[src/rtl/mux2_rr_arbiter.sv]
// mux2_rr_arbiter: two-requester round-robin arbiter driving a 2:1 data mux
// into a registered valid/ready output stage.
//
// Optional feature macro: MUX2_ARB_HOLD_LIMIT_EN
//   defined   - a grant is preempted after MAX_HOLD consecutive beats when the
//               other requester is waiting.
//   undefined - no hold counter; a grant persists until its request drops.
module mux2_rr_arbiter #(
    parameter int DW       = 8,
    parameter int MAX_HOLD = 4
) (
    input  logic          clk,
    input  logic          rst,
    input  logic [1:0]    req,
    input  logic [DW-1:0] din0,
    input  logic [DW-1:0] din1,
    output logic [1:0]    gnt,
    output logic          sel,
    output logic [DW-1:0] dout,
    output logic          dout_valid,
    input  logic          dout_ready,
    output logic          busy
);

    // The hold counter is 4 bits wide, so MAX_HOLD must fit in 1..15.
    if (MAX_HOLD < 1 || MAX_HOLD > 15) begin : g_max_hold_range_err
        $error("mux2_rr_arbiter: MAX_HOLD must be in 1..15");
    end

    typedef enum logic [1:0] {
        IDLE   = 2'd0,
        GRANT0 = 2'd1,
        GRANT1 = 2'd2
    } state_t;

    state_t        r_state;
    logic          r_last;
    logic [1:0]    r_gnt;
    logic          r_sel;
    logic          r_busy;
    logic [DW-1:0] r_dout;
    logic          r_dout_valid;

    state_t        w_nxt;
    logic          w_cur;
    logic          w_oth;
    logic          w_accept;
    logic          w_xfer;
    logic          w_hold_hit;

    // Index of the requester owning the current grant (only meaningful in GRANTx).
    assign w_cur    = (r_state == GRANT1);
    assign w_oth    = ~w_cur;
    assign w_accept = !r_dout_valid || dout_ready;
    assign w_xfer   = (r_state != IDLE) && req[w_cur] && w_accept;

`ifdef MUX2_ARB_HOLD_LIMIT_EN
    localparam logic [3:0] HOLD_LAST = 4'(MAX_HOLD - 1);

    logic [3:0] r_hold_cnt;

    // Preempt only on the beat that completes the hold window.
    assign w_hold_hit = w_xfer && (r_hold_cnt == HOLD_LAST) && req[w_oth];

    // Beats in the current grant; cleared whenever the state changes.
    always_ff @(posedge clk) begin
        if (rst) begin
            r_hold_cnt <= 4'd0;
        end else if (w_nxt != r_state) begin
            r_hold_cnt <= 4'd0;
        end else if (w_xfer && (r_hold_cnt != HOLD_LAST)) begin
            r_hold_cnt <= r_hold_cnt + 4'd1;
        end
    end
`else
    assign w_hold_hit = 1'b0;
`endif

    // Next-state decision: release beats preemption, preemption beats staying.
    always_comb begin
        w_nxt = r_state;
        case (r_state)
            IDLE: begin
                case (req)
                    2'b01:   w_nxt = GRANT0;
                    2'b10:   w_nxt = GRANT1;
                    2'b11:   w_nxt = r_last ? GRANT0 : GRANT1;
                    default: w_nxt = IDLE;
                endcase
            end
            GRANT0, GRANT1: begin
                if (!req[w_cur]) begin
                    if (req[w_oth]) w_nxt = w_oth ? GRANT1 : GRANT0;
                    else            w_nxt = IDLE;
                end else if (w_hold_hit) begin
                    w_nxt = w_oth ? GRANT1 : GRANT0;
                end
            end
            default: w_nxt = IDLE;
        endcase
    end

    // FSM state, round-robin memory and grant outputs, all registered together.
    always_ff @(posedge clk) begin
        if (rst) begin
            r_state <= IDLE;
            r_last  <= 1'b1;
            r_gnt   <= 2'b00;
            r_sel   <= 1'b0;
            r_busy  <= 1'b0;
        end else begin
            r_state <= w_nxt;
            if (w_nxt != r_state) begin
                if (w_nxt == GRANT0) r_last <= 1'b0;
                if (w_nxt == GRANT1) r_last <= 1'b1;
            end
            case (w_nxt)
                GRANT0: begin
                    r_gnt  <= 2'b01;
                    r_sel  <= 1'b0;
                    r_busy <= 1'b1;
                end
                GRANT1: begin
                    r_gnt  <= 2'b10;
                    r_sel  <= 1'b1;
                    r_busy <= 1'b1;
                end
                default: begin
                    r_gnt  <= 2'b00;
                    r_sel  <= 1'b0;
                    r_busy <= 1'b0;
                end
            endcase
        end
    end

    // Output stage: capture the muxed beat on a transfer, drain on handshake.
    always_ff @(posedge clk) begin
        if (rst) begin
            r_dout       <= '0;
            r_dout_valid <= 1'b0;
        end else if (w_xfer) begin
            r_dout       <= r_sel ? din1 : din0;
            r_dout_valid <= 1'b1;
        end else if (r_dout_valid && dout_ready) begin
            r_dout_valid <= 1'b0;
        end
    end

    assign gnt        = r_gnt;
    assign sel        = r_sel;
    assign busy       = r_busy;
    assign dout       = r_dout;
    assign dout_valid = r_dout_valid;

endmodule

[config.mk]
export PLATFORM = ihp-sg13g2
export DESIGN_NAME = mux2_rr_arbiter
export DESIGN_NICKNAME = d
export VERILOG_FILES = /design/src/rtl/mux2_rr_arbiter.sv
export SDC_FILE = /design/constraint.sdc
export NUM_CORES = 1
export LEC_CHECK = 0
export ABC_CLOCK_PERIOD_IN_PS = 2200
export BUFFER_PORTS_ARGS = -buffer_cell sg13g2_buf_2
export CORE_AREA = 18 18 81 84
export DETAILED_ROUTE_END_ITERATION = 10
export DIE_AREA = 0 0 99 102
export PLACE_DENSITY = 0.73
export SLEW_MARGIN = 40
export SYNTH_ARGS = -nofsm -noshare
export SYNTH_HDL_FRONTEND = slang
export SYNTH_SLANG_ARGS = --single-unit
[constraint.sdc]
create_clock -name clk -period 2.2 [get_ports clk]
set_input_delay 0.11 -clock clk [delete_from_list [all_inputs] [get_ports clk]]
set_output_delay 0.11 -clock clk [all_outputs]
set_load 0.005 [all_outputs]
==> results of run 1 <==
[per-stage QoR]
| step | cells | util (%) | hold WS, ps |
|---|---|---|---|
| after CTS | 138 | 46.7 | 67.6 |
| final | 138 | 46.7 | 78.7 |
| after global routing | 138 | 46.7 | 60.3 |
| after detailed placement | 132 | 45.4 | 267 |
| after global placement | 132 | 45.4 | 268 |
| after floorplan | 99 | - | 237 |
[cells in the mapped netlist]
library cell,n
buf_8,1
nand2_1,9
buf_2,1
inv_1,5
nand3b_1,1
nor3_1,4
buf_1,2
tiehi,1
a221oi_1,2
dfrbpq_1,15
a22oi_1,2
nand2b_1,9
a21o_1,1
o21ai_1,1
a21oi_1,10
mux2_1,8
or2_2,1
buf_4,1
nor2b_1,11
[sequential cells by signal, indices dropped and copies added, names as in the netlist]
name,count
r_state,2
gnt,2
dout_valid,1
r_last,1
dout,8
busy,1
[power groups by stage]
stage               Sequential (mW)  Clock, mW  Combinational, mW
floorplan                     0.395          0             0.0433
global placement              0.396          0             0.0673
detailed placement            0.397          0             0.0696
CTS                           0.392      0.110             0.0700
global route                  0.393      0.124             0.0776
finish                        0.392      0.107             0.0693
[layer usage]
layer	global-route usage, %	up-vias
Metal5	0	-
Metal4	0.141	0
Metal3	6.43	16
Metal2	12.4	295
Metal1	-	386
[cells by family (layout without fill, tap and decap cells)]
logic type | Yosys count | count (layout)
simple gates | 35 | 35
compound gates | 16 | 16
flops | 15 | 15
buf+inv | 10 | 49
mux | 8 | 8
other cells | 1 | 15
[area by class of cell]
cell class,instances,area (sq um)
fill,253,2140
sequential,15,735
multi-input combinational,59,615
timing repair buffer,38,336
tie,15,109
clock buffer,5,45.4
inverter,5,27.2
clock inverter,1,5.44
[final timing paths]
kind | cells past startpoint | end | start
worst max register to register | 3 | dout[3] | r_state[0]
worst min-delay path | 2 | gnt[0] | rst
worst max-delay path | 3 | dout[3] | r_state[0]
worst min register to register | 2 | r_last | r_last
[worst register-to-register path: stages, from the launching register on]
cell      delay (ps)
dfrbpq_1         250
nand3b_1         120
a21o_1           260
mux2_1           210
==> flow_summary.ini, run 1 <==
[synth]
muxShareOfSynthArea_pct = 10.0
synth_cells = 85
synth_comb_area_leader = simple AND/OR/NAND/NOR gates
synth-seq-area-share_pct = 50.8
synth_simple_gate_area_share_pct = 21.2
ys_warn_count = 1
syn_area_per_cell_sq_um = 17.0
synth_top_cell_area_share_pct = 50.8
synth_xor_area_share_pct = 0
ys_seq_elements = 15
ys_types = 19
syn_area_sq_mm = 0.00145
yosys.area.top_type = dfrbpq_1
ys_top_cells_by_area = dfrbpq_1, mux2_1, nor2b_1, a21oi_1, nand2b_1
synth-compound-area-share_pct = 11.3

[worst_setup_path]
max_stage_delay_ps = 260
setup.worst_path.end_class = register
start_kind = register
reg2reg_slack_ps = 1250
cp.arrival_ps = 1010
required_ps = 2260
criticalPathCategory = reg2reg
critPathBufInv = 0
cp_max_fo = 8
crit_slowest_cell = a21o_1
path_cells = nand3b_1 > a21o_1 > mux2_1
path_delay_family = compound AO/OA/AOI/OAI gates

[pwr]
total_power_mw = 0.568
clkPwrFrac_pct = 18.9
p_int_mw = 0.470
swShare_pct = 17.3
pwr-share-comb_pct = 12.2
p_per_area_mw_per_mm2 = 304
p_switching_mw = 0.0981
peakVddDrop_mv = 1.71
p_seq_share_pct = 68.9
p_leak_nw = 140

[detailed_routing]
viasPerCell = 5.05
drtIter0Drc = 30
metal2Wirelength_mm = 1.73
top_layer = Metal4
wl_metal3_mm = 1.20
postRouteAntennaNets = 0
metal4_length_um = 91
drc = 0
wl_per_cell_um = 21.9
routed_wl_mm = 3.02
via_count = 697
dr.pass1.iters = 4

[layout]
final_common_cell = buf_2
areaGrowthSynthToFinish_pct = 29.5
postLayoutCellArea_sq_mm = 0.00187
layout-drive-gt1-share_pct = 28.3
layout_common_cells = buf_2, dfrbpq_1, tiehi, nor2b_1, a21oi_1
diodes = 0
finalNetCount = 160

[timing]
setup_violations = 0
period_minus_slack_ps = 950
worst_slew_pin_slew_ps = 221
slew_headroom_pct = 91.2
drv_fanout = 0
tns_ps = 0
report.final.slew_viol_count = 0
skew_ps = 5.92
fmax_mhz = 1050
fin_crit_sh_pct = 43.2
fin_ws_ps = 1250
hold_viol_final = 0
grt_setup_unrepaired = no

[placement]
dp_hpwl_mm = 2.52
dp_worst_setup_slack_ps = 1250
place_area_sq_mm = 0.00182
gp_congestion = 0.471
io_buffers = 33

[grt]
antenna_found_initial = 0
grt_pass1_vias = 726
grt-ovfl-total = 0
gr-usage-all-layers_pct = 4.58
grt_max_degree = 9
grt_pass1_wl_mm = 4.77

[floorplanning]
num_rows = 17
dieArea_sq_mm = 0.0101
coreArea_sq_mm = 0.00401
tap-cell-count = 0
dieWidth_um = 99
io_pins = 34
start_util_pct = 36.1
die_h_um = 102

[cts]
cts_hold_buf = 0
clk_latency_ps = 180
cts_setup_buffers = 0
cts.sinks = 15
numCtsBuffers = 5
clk_pin_slew_ps = 50
cts_resized = 0
cts_buffer_depth = 2
h-tree-depth = 2
cts-root-buf = buf_2
cts_tree = done

[flow_run]
maxCapViolations = 0

[hold_path]
hold_path_class = in2reg

[run_status]
outcome = completed
Note: power is estimated with default switching activity, not from simulation.
==> run 2: changes to the inputs <==
--- a/config.mk
+++ b/config.mk
@@ -5,12 +5,12 @@
 export SDC_FILE = /design/constraint.sdc
 export NUM_CORES = 1
 export LEC_CHECK = 0
-export ABC_CLOCK_PERIOD_IN_PS = 2200
+export ABC_CLOCK_PERIOD_IN_PS = 800
 export BUFFER_PORTS_ARGS = -buffer_cell sg13g2_buf_2
 export CORE_AREA = 18 18 81 84
 export DETAILED_ROUTE_END_ITERATION = 10
 export DIE_AREA = 0 0 99 102
-export PLACE_DENSITY = 0.73
+export PLACE_DENSITY = 0.76
 export SLEW_MARGIN = 40
 export SYNTH_ARGS = -nofsm -noshare
 export SYNTH_HDL_FRONTEND = slang
==> constraint.sdc (replaced) <==
create_clock -name clk -period 0.8 [get_ports clk]
set_input_delay 0.04 -clock clk [delete_from_list [all_inputs] [get_ports clk]]
set_output_delay 0.04 -clock clk [all_outputs]
set_load 0.005 [all_outputs]
==> flow_summary.ini, run 2 (synthesis results as in run 1) <==
[run_status]
outcome = finished, violations left
violations = negative setup slack

[cts]
h-tree-depth = 2
cts-root-buf = buf_2
clk_latency_ps = 180
cts_hold_buf = 0
numCtsBuffers = 5
cts.sinks = 15
cts_buffer_depth = 2
clk_pin_slew_ps = 40
cts_tree = done

[floorplanning]
tap-cell-count = 0
io_pins = 34
dieWidth_um = 99
die_h_um = 102
num_rows = 17
dieArea_sq_mm = 0.0101
start_util_pct = 36.1
coreArea_sq_mm = 0.00401

[timing]
period_minus_slack_ps = 854
tns_ps = -355
hold_viol_final = 0
skew_ps = 3.42
fin_ws_ps = -53.9
drv_fanout = 0
worst_slew_pin_slew_ps = 156
slew_headroom_pct = 93.8
setup_violations = 8
fin_crit_sh_pct = 107
fmax_mhz = 1170
report.final.slew_viol_count = 0
grt_setup_unrepaired = yes

[layout]
nFillCells = 244
layout_common_cells = buf_2, tiehi, dfrbpq_1, a21oi_1, nor2b_1
final_common_cell = buf_2
layout-drive-gt1-share_pct = 33.8
largest_reg_flops = 8
multi_input_area_sq_um = 621
regArea_sq_um = 738
finalNetCount = 167
diodes = 0
areaGrowthSynthToFinish_pct = 39.4

[detailed_routing]
postRouteAntennaNets = 0
viasPerCell = 4.90
drtIter0Drc = 40
dr.pass1.iters = 4
via_count = 711
routed_wl_mm = 3.09
drc = 0
wl_per_cell_um = 21.3

[grt]
gr-usage-all-layers_pct = 4.48
grt_max_degree = 9
grt_use_metal2_pct = 12.9
grt_pass1_wl_mm = 4.67
antenna_found_initial = 0
grt-ovfl-total = 0
use_metal4_pct = 0
use_metal3_pct = 5.80
busiest_layer = Metal2
grt_pass1_vias = 733

[pwr]
p_per_area_mw_per_mm2 = 791
peakVddDrop_mv = 6.08
total_power_mw = 1.60
p_leak_nw = 136

[placement]
dp_hpwl_mm = 2.62
io_buffers = 33
gp_congestion = 0.454

[worst_setup_path]
setup.worst_path.end_class = register
cp.arrival_ps = 910
r2r_start = r_state[0]
critPathBufInv = 1
path_cells = nand3b_1 > a21o_2 > buf_8 > mux2_1
path_delay_family = flip-flops
crit_start = r_state[0]
cp_max_fo = 5
max_stage_delay_ps = 190
required_ps = 860
crit_slowest_cell = dfrbpq_2
start_kind = register
criticalPathCategory = reg2reg

[hold_path]
hp-start = req[1]
hold_path_class = in2reg

[flow_run]
maxCapViolations = 0
## run 2: cell types whose count changed in the layout (fill, tap and decap cells not counted)
cell / delta
buf_8: +5
dfrbpq_1: -2
dfrbpq_2: +2
a21o_1: -1
a21o_2: +1
buf_1: +1
buf_2: +1
nor2b_1: -1
nor2b_2: +1
## run 2: through the flow
| step | utilization [%] | cell area (sq um) | std cells | hold slack [ps] | worst slack [ps] |
|---|---|---|---|---|---|
| after floorplan | - | 1550 | 99 | 167 | 11.7 |
| after global placement | 47.8 | 1920 | 138 | 263 | 16.4 |
| after detailed placement | 47.8 | 1920 | 138 | 263 | -39.1 |
| after CTS | 49.5 | 1980 | 145 | 80.9 | -33.7 |
| after global routing | 50.3 | 2020 | 145 | 90.4 | -107 |
| final | 50.3 | 2020 | 145 | 85.9 | -53.9 |
## run 2: final cells by class
cell class / instances / share of cell area (%)
timing repair buffer: 45 / 23.3
multi-input combinational: 59 / 30.8
clock buffer: 5 / 2.25
sequential: 15 / 36.6
inverter: 5 / 1.35
clock inverter: 1 / 0.270
tie: 15 / 5.40
## run 2: power by group
| group | switching, mW | internal [mW] |
|---|---|---|
| clock | 0.154 | 0.127 |
| sequential | 0.0145 | 1.06 |
| combinational | 0.0964 | 0.140 |
| total | 0.265 | 1.33 |
## run 2: final timing paths
check	end	slack, ps	depth (start not counted)
worst max-delay path	dout[7]	-50	4
worst min-delay path	r_state[1]	90	3
worst max register to register	dout[7]	-50	4
worst min register to register	r_last	370	2
## run 2: what timing repair did
item                                    4_1_cts  5_1_grt
endpoints found under the setup margin        9       12
setup buffers                                 1        1
pin swaps                                     3        2
resized for setup                             2        6
## run 2: worst register-to-register path: cells and delay by family (launching register included)
family	cells	stage delay [ps]
flip-flops	1	190
AO/OA/AOI/OAI	1	190
AND/OR/NAND/NOR	1	130
multiplexers	1	130
buffers and inverters	1	100
## run 2: layer usage
metal	vias to the layer above	routed length, um
Metal3	16	1160
Metal1	402	-
Metal2	293	1790
Metal4	0	140
Metal5	-	0
==> run 3: changes to the inputs <==
--- a/config.mk
+++ b/config.mk
@@ -5,12 +5,12 @@
 export SDC_FILE = /design/constraint.sdc
 export NUM_CORES = 1
 export LEC_CHECK = 0
-export ABC_CLOCK_PERIOD_IN_PS = 800
+export ABC_CLOCK_PERIOD_IN_PS = 900
 export BUFFER_PORTS_ARGS = -buffer_cell sg13g2_buf_2
 export CORE_AREA = 18 18 81 84
 export DETAILED_ROUTE_END_ITERATION = 10
 export DIE_AREA = 0 0 99 102
-export PLACE_DENSITY = 0.76
+export PLACE_DENSITY = 0.73
 export SLEW_MARGIN = 40
 export SYNTH_ARGS = -nofsm -noshare
 export SYNTH_HDL_FRONTEND = slang
==> constraint.sdc (replaced) <==
create_clock -name clk -period 0.9 [get_ports clk]
set_input_delay 0.045 -clock clk [delete_from_list [all_inputs] [get_ports clk]]
set_output_delay 0.045 -clock clk [all_outputs]
set_load 0.005 [all_outputs]
==> flow_summary.ini, run 3 (synthesis results as in run 1) <==
[layout]
largest_reg_flops = 8
nFillCells = 252
layout_common_cells = buf_2, dfrbpq_1, tiehi, nor2b_1, a21oi_1
postLayoutCellArea_sq_mm = 0.00191
regArea_sq_um = 735
diodes = 0
layout-drive-gt1-share_pct = 30.7
finalNetCount = 162
multi_input_area_sq_um = 617
areaGrowthSynthToFinish_pct = 31.7
final_common_cell = buf_2

[cts]
h-tree-depth = 2
cts.sinks = 15
clk_pin_slew_ps = 50
cts_tree = done
cts_buffer_depth = 2
clk_latency_ps = 180
numCtsBuffers = 5
cts_hold_buf = 0
cts-root-buf = buf_2

[detailed_routing]
postRouteAntennaNets = 0
routed_wl_mm = 2.93
wl_per_cell_um = 20.9
dr.pass1.iters = 4
drc = 0
metal4_length_um = 31
metal2Wirelength_mm = 1.72
via_count = 683
viasPerCell = 4.88
wl_metal3_mm = 1.18
drtIter0Drc = 18

[worst_setup_path]
path_cells = nand3b_1 > a21o_2 > mux2_1
reg2reg_depth = 3
path_delay_family = compound AO/OA/AOI/OAI gates
critPathBufInv = 0
setup.worst_path.end_class = register
start_kind = register
r2r_start = r_state[0]
r2r_end = dout[5]
required_ps = 960
cp_max_fo = 8
reg2reg_slack_ps = 70
cp.arrival_ps = 890
criticalPathCategory = reg2reg
crit_slowest_cell = a21o_2
max_stage_delay_ps = 240

[timing]
worst_slew_pin_slew_ps = 151
setup_violations = 0
drv_fanout = 0
fin_ws_ps = 69.5
hold_viol_final = 0
tns_ps = 0
slew_headroom_pct = 94.0
fin_crit_sh_pct = 92.3
report.final.slew_viol_count = 0
skew_ps = 1.24
fmax_mhz = 1200
period_minus_slack_ps = 831
grt_setup_unrepaired = no

[placement]
dp_worst_setup_slack_ps = 46.4
dp_hpwl_mm = 2.48
io_buffers = 33
gp_congestion = 0.470
place_area_sq_mm = 0.00184

[floorplanning]
dieWidth_um = 99
dieArea_sq_mm = 0.0101
num_rows = 17
coreArea_sq_mm = 0.00401
die_h_um = 102
tap-cell-count = 0
start_util_pct = 36.1
io_pins = 34

[pwr]
swShare_pct = 16.8
p_seq_share_pct = 68.7
peakVddDrop_mv = 10.3
p_int_mw = 1.16
pwr-share-comb_pct = 13.0
clkPwrFrac_pct = 18.3
p_per_area_mw_per_mm2 = 729
p_leak_nw = 139
p_switching_mw = 0.233

[grt]
antenna_found_initial = 0
grt_pass1_vias = 780
grt_max_degree = 9
grt_pass1_wl_mm = 4.69
grt-ovfl-total = 0
gr-usage-all-layers_pct = 4.36

[hold_path]
hold_path_class = in2reg
hold_depth = 3
min_to = gnt[1]
hp-start = req[1]

[flow_run]
maxCapViolations = 0

[run_status]
outcome = completed
==> run 3: cell count changes in the layout (fill, tap and decap cells not counted) <==
cell      before  now
buf_1          6    4
buf_4          0    2
buf_8          5    0
dfrbpq_1      13   15
dfrbpq_2       2    0
nor2b_1       10   11
nor2b_2        1    0
==> run 3: worst register-to-register path: cells and delay by family (launching register included) <==
| kind | cells | stage delay, ps |
|---|---|---|
| AO/OA/AOI/OAI | 1 | 240 |
| flip-flops | 1 | 190 |
| multiplexers | 1 | 160 |
| AND/OR/NAND/NOR | 1 | 130 |
==> run 3: how the worst max path moves through the flow <==
stage	to	depth (start not counted)	start
2_1_floorplan	dout[2]	4	r_state[0]
3_3_place_gp	dout[5]	3	r_state[0]
3_5_place_dp	dout[5]	3	r_state[0]
4_1_cts	dout[4]	3	r_state[1]
5_1_grt	dout[4]	3	r_state[1]
6_report	dout[5]	3	r_state[0]
==> run 3: timing repair <==
item                                    in CTS  in global routing
endpoints found under the setup margin       0                  8
setup buffers                                0                  0
gates resized for setup                      0                  3
==> run 3: power groups by stage <==
stage | Sequential [mW] | Clock (mW) | Combinational (mW)
floorplan | 0.966 | 0 | 0.106
global placement | 0.965 | 0 | 0.173
detailed placement | 0.966 | 0 | 0.178
CTS | 0.955 | 0.260 | 0.178
global route | 0.955 | 0.296 | 0.202
finish | 0.954 | 0.255 | 0.180
==> run 3: metal layers <==
metal | track usage [%] | vias to the layer above | share of wire, %
Metal2 | 11.1 | 287 | 59
Metal5 | 0 | - | 0
Metal3 | 6.76 | 6 | 40
Metal1 | - | 390 | -
Metal4 | 0 | 0 | 1.1
==> run 3: layout make-up <==
| type | count | share of cell area [%] |
|---|---|---|
| clock buffers | 5 | 2.38 |
| flip-flops and latches | 15 | 38.6 |
| multi-input cells | 59 | 32.4 |
| tie cells | 15 | 5.71 |
| repair buffers | 40 | 19.2 |
| clock inverters | 1 | 0.286 |
| inverters | 5 | 1.43 |
==> run 3: stage by stage <==
| stage | hold WS, ps | utilization (%) | power, mW | instances |
|---|---|---|---|---|
| 2_1_floorplan | 172 | - | 1.07 | 99 |
| 3_3_place_gp | 267 | 45.9 | 1.14 | 134 |
| 3_5_place_dp | 267 | 45.9 | 1.14 | 134 |
| 4_1_cts | 84.7 | 47.2 | 1.39 | 140 |
| 5_1_grt | 83.9 | 47.5 | 1.45 | 140 |
| 6_report | 95.0 | 47.5 | 1.39 | 140 |
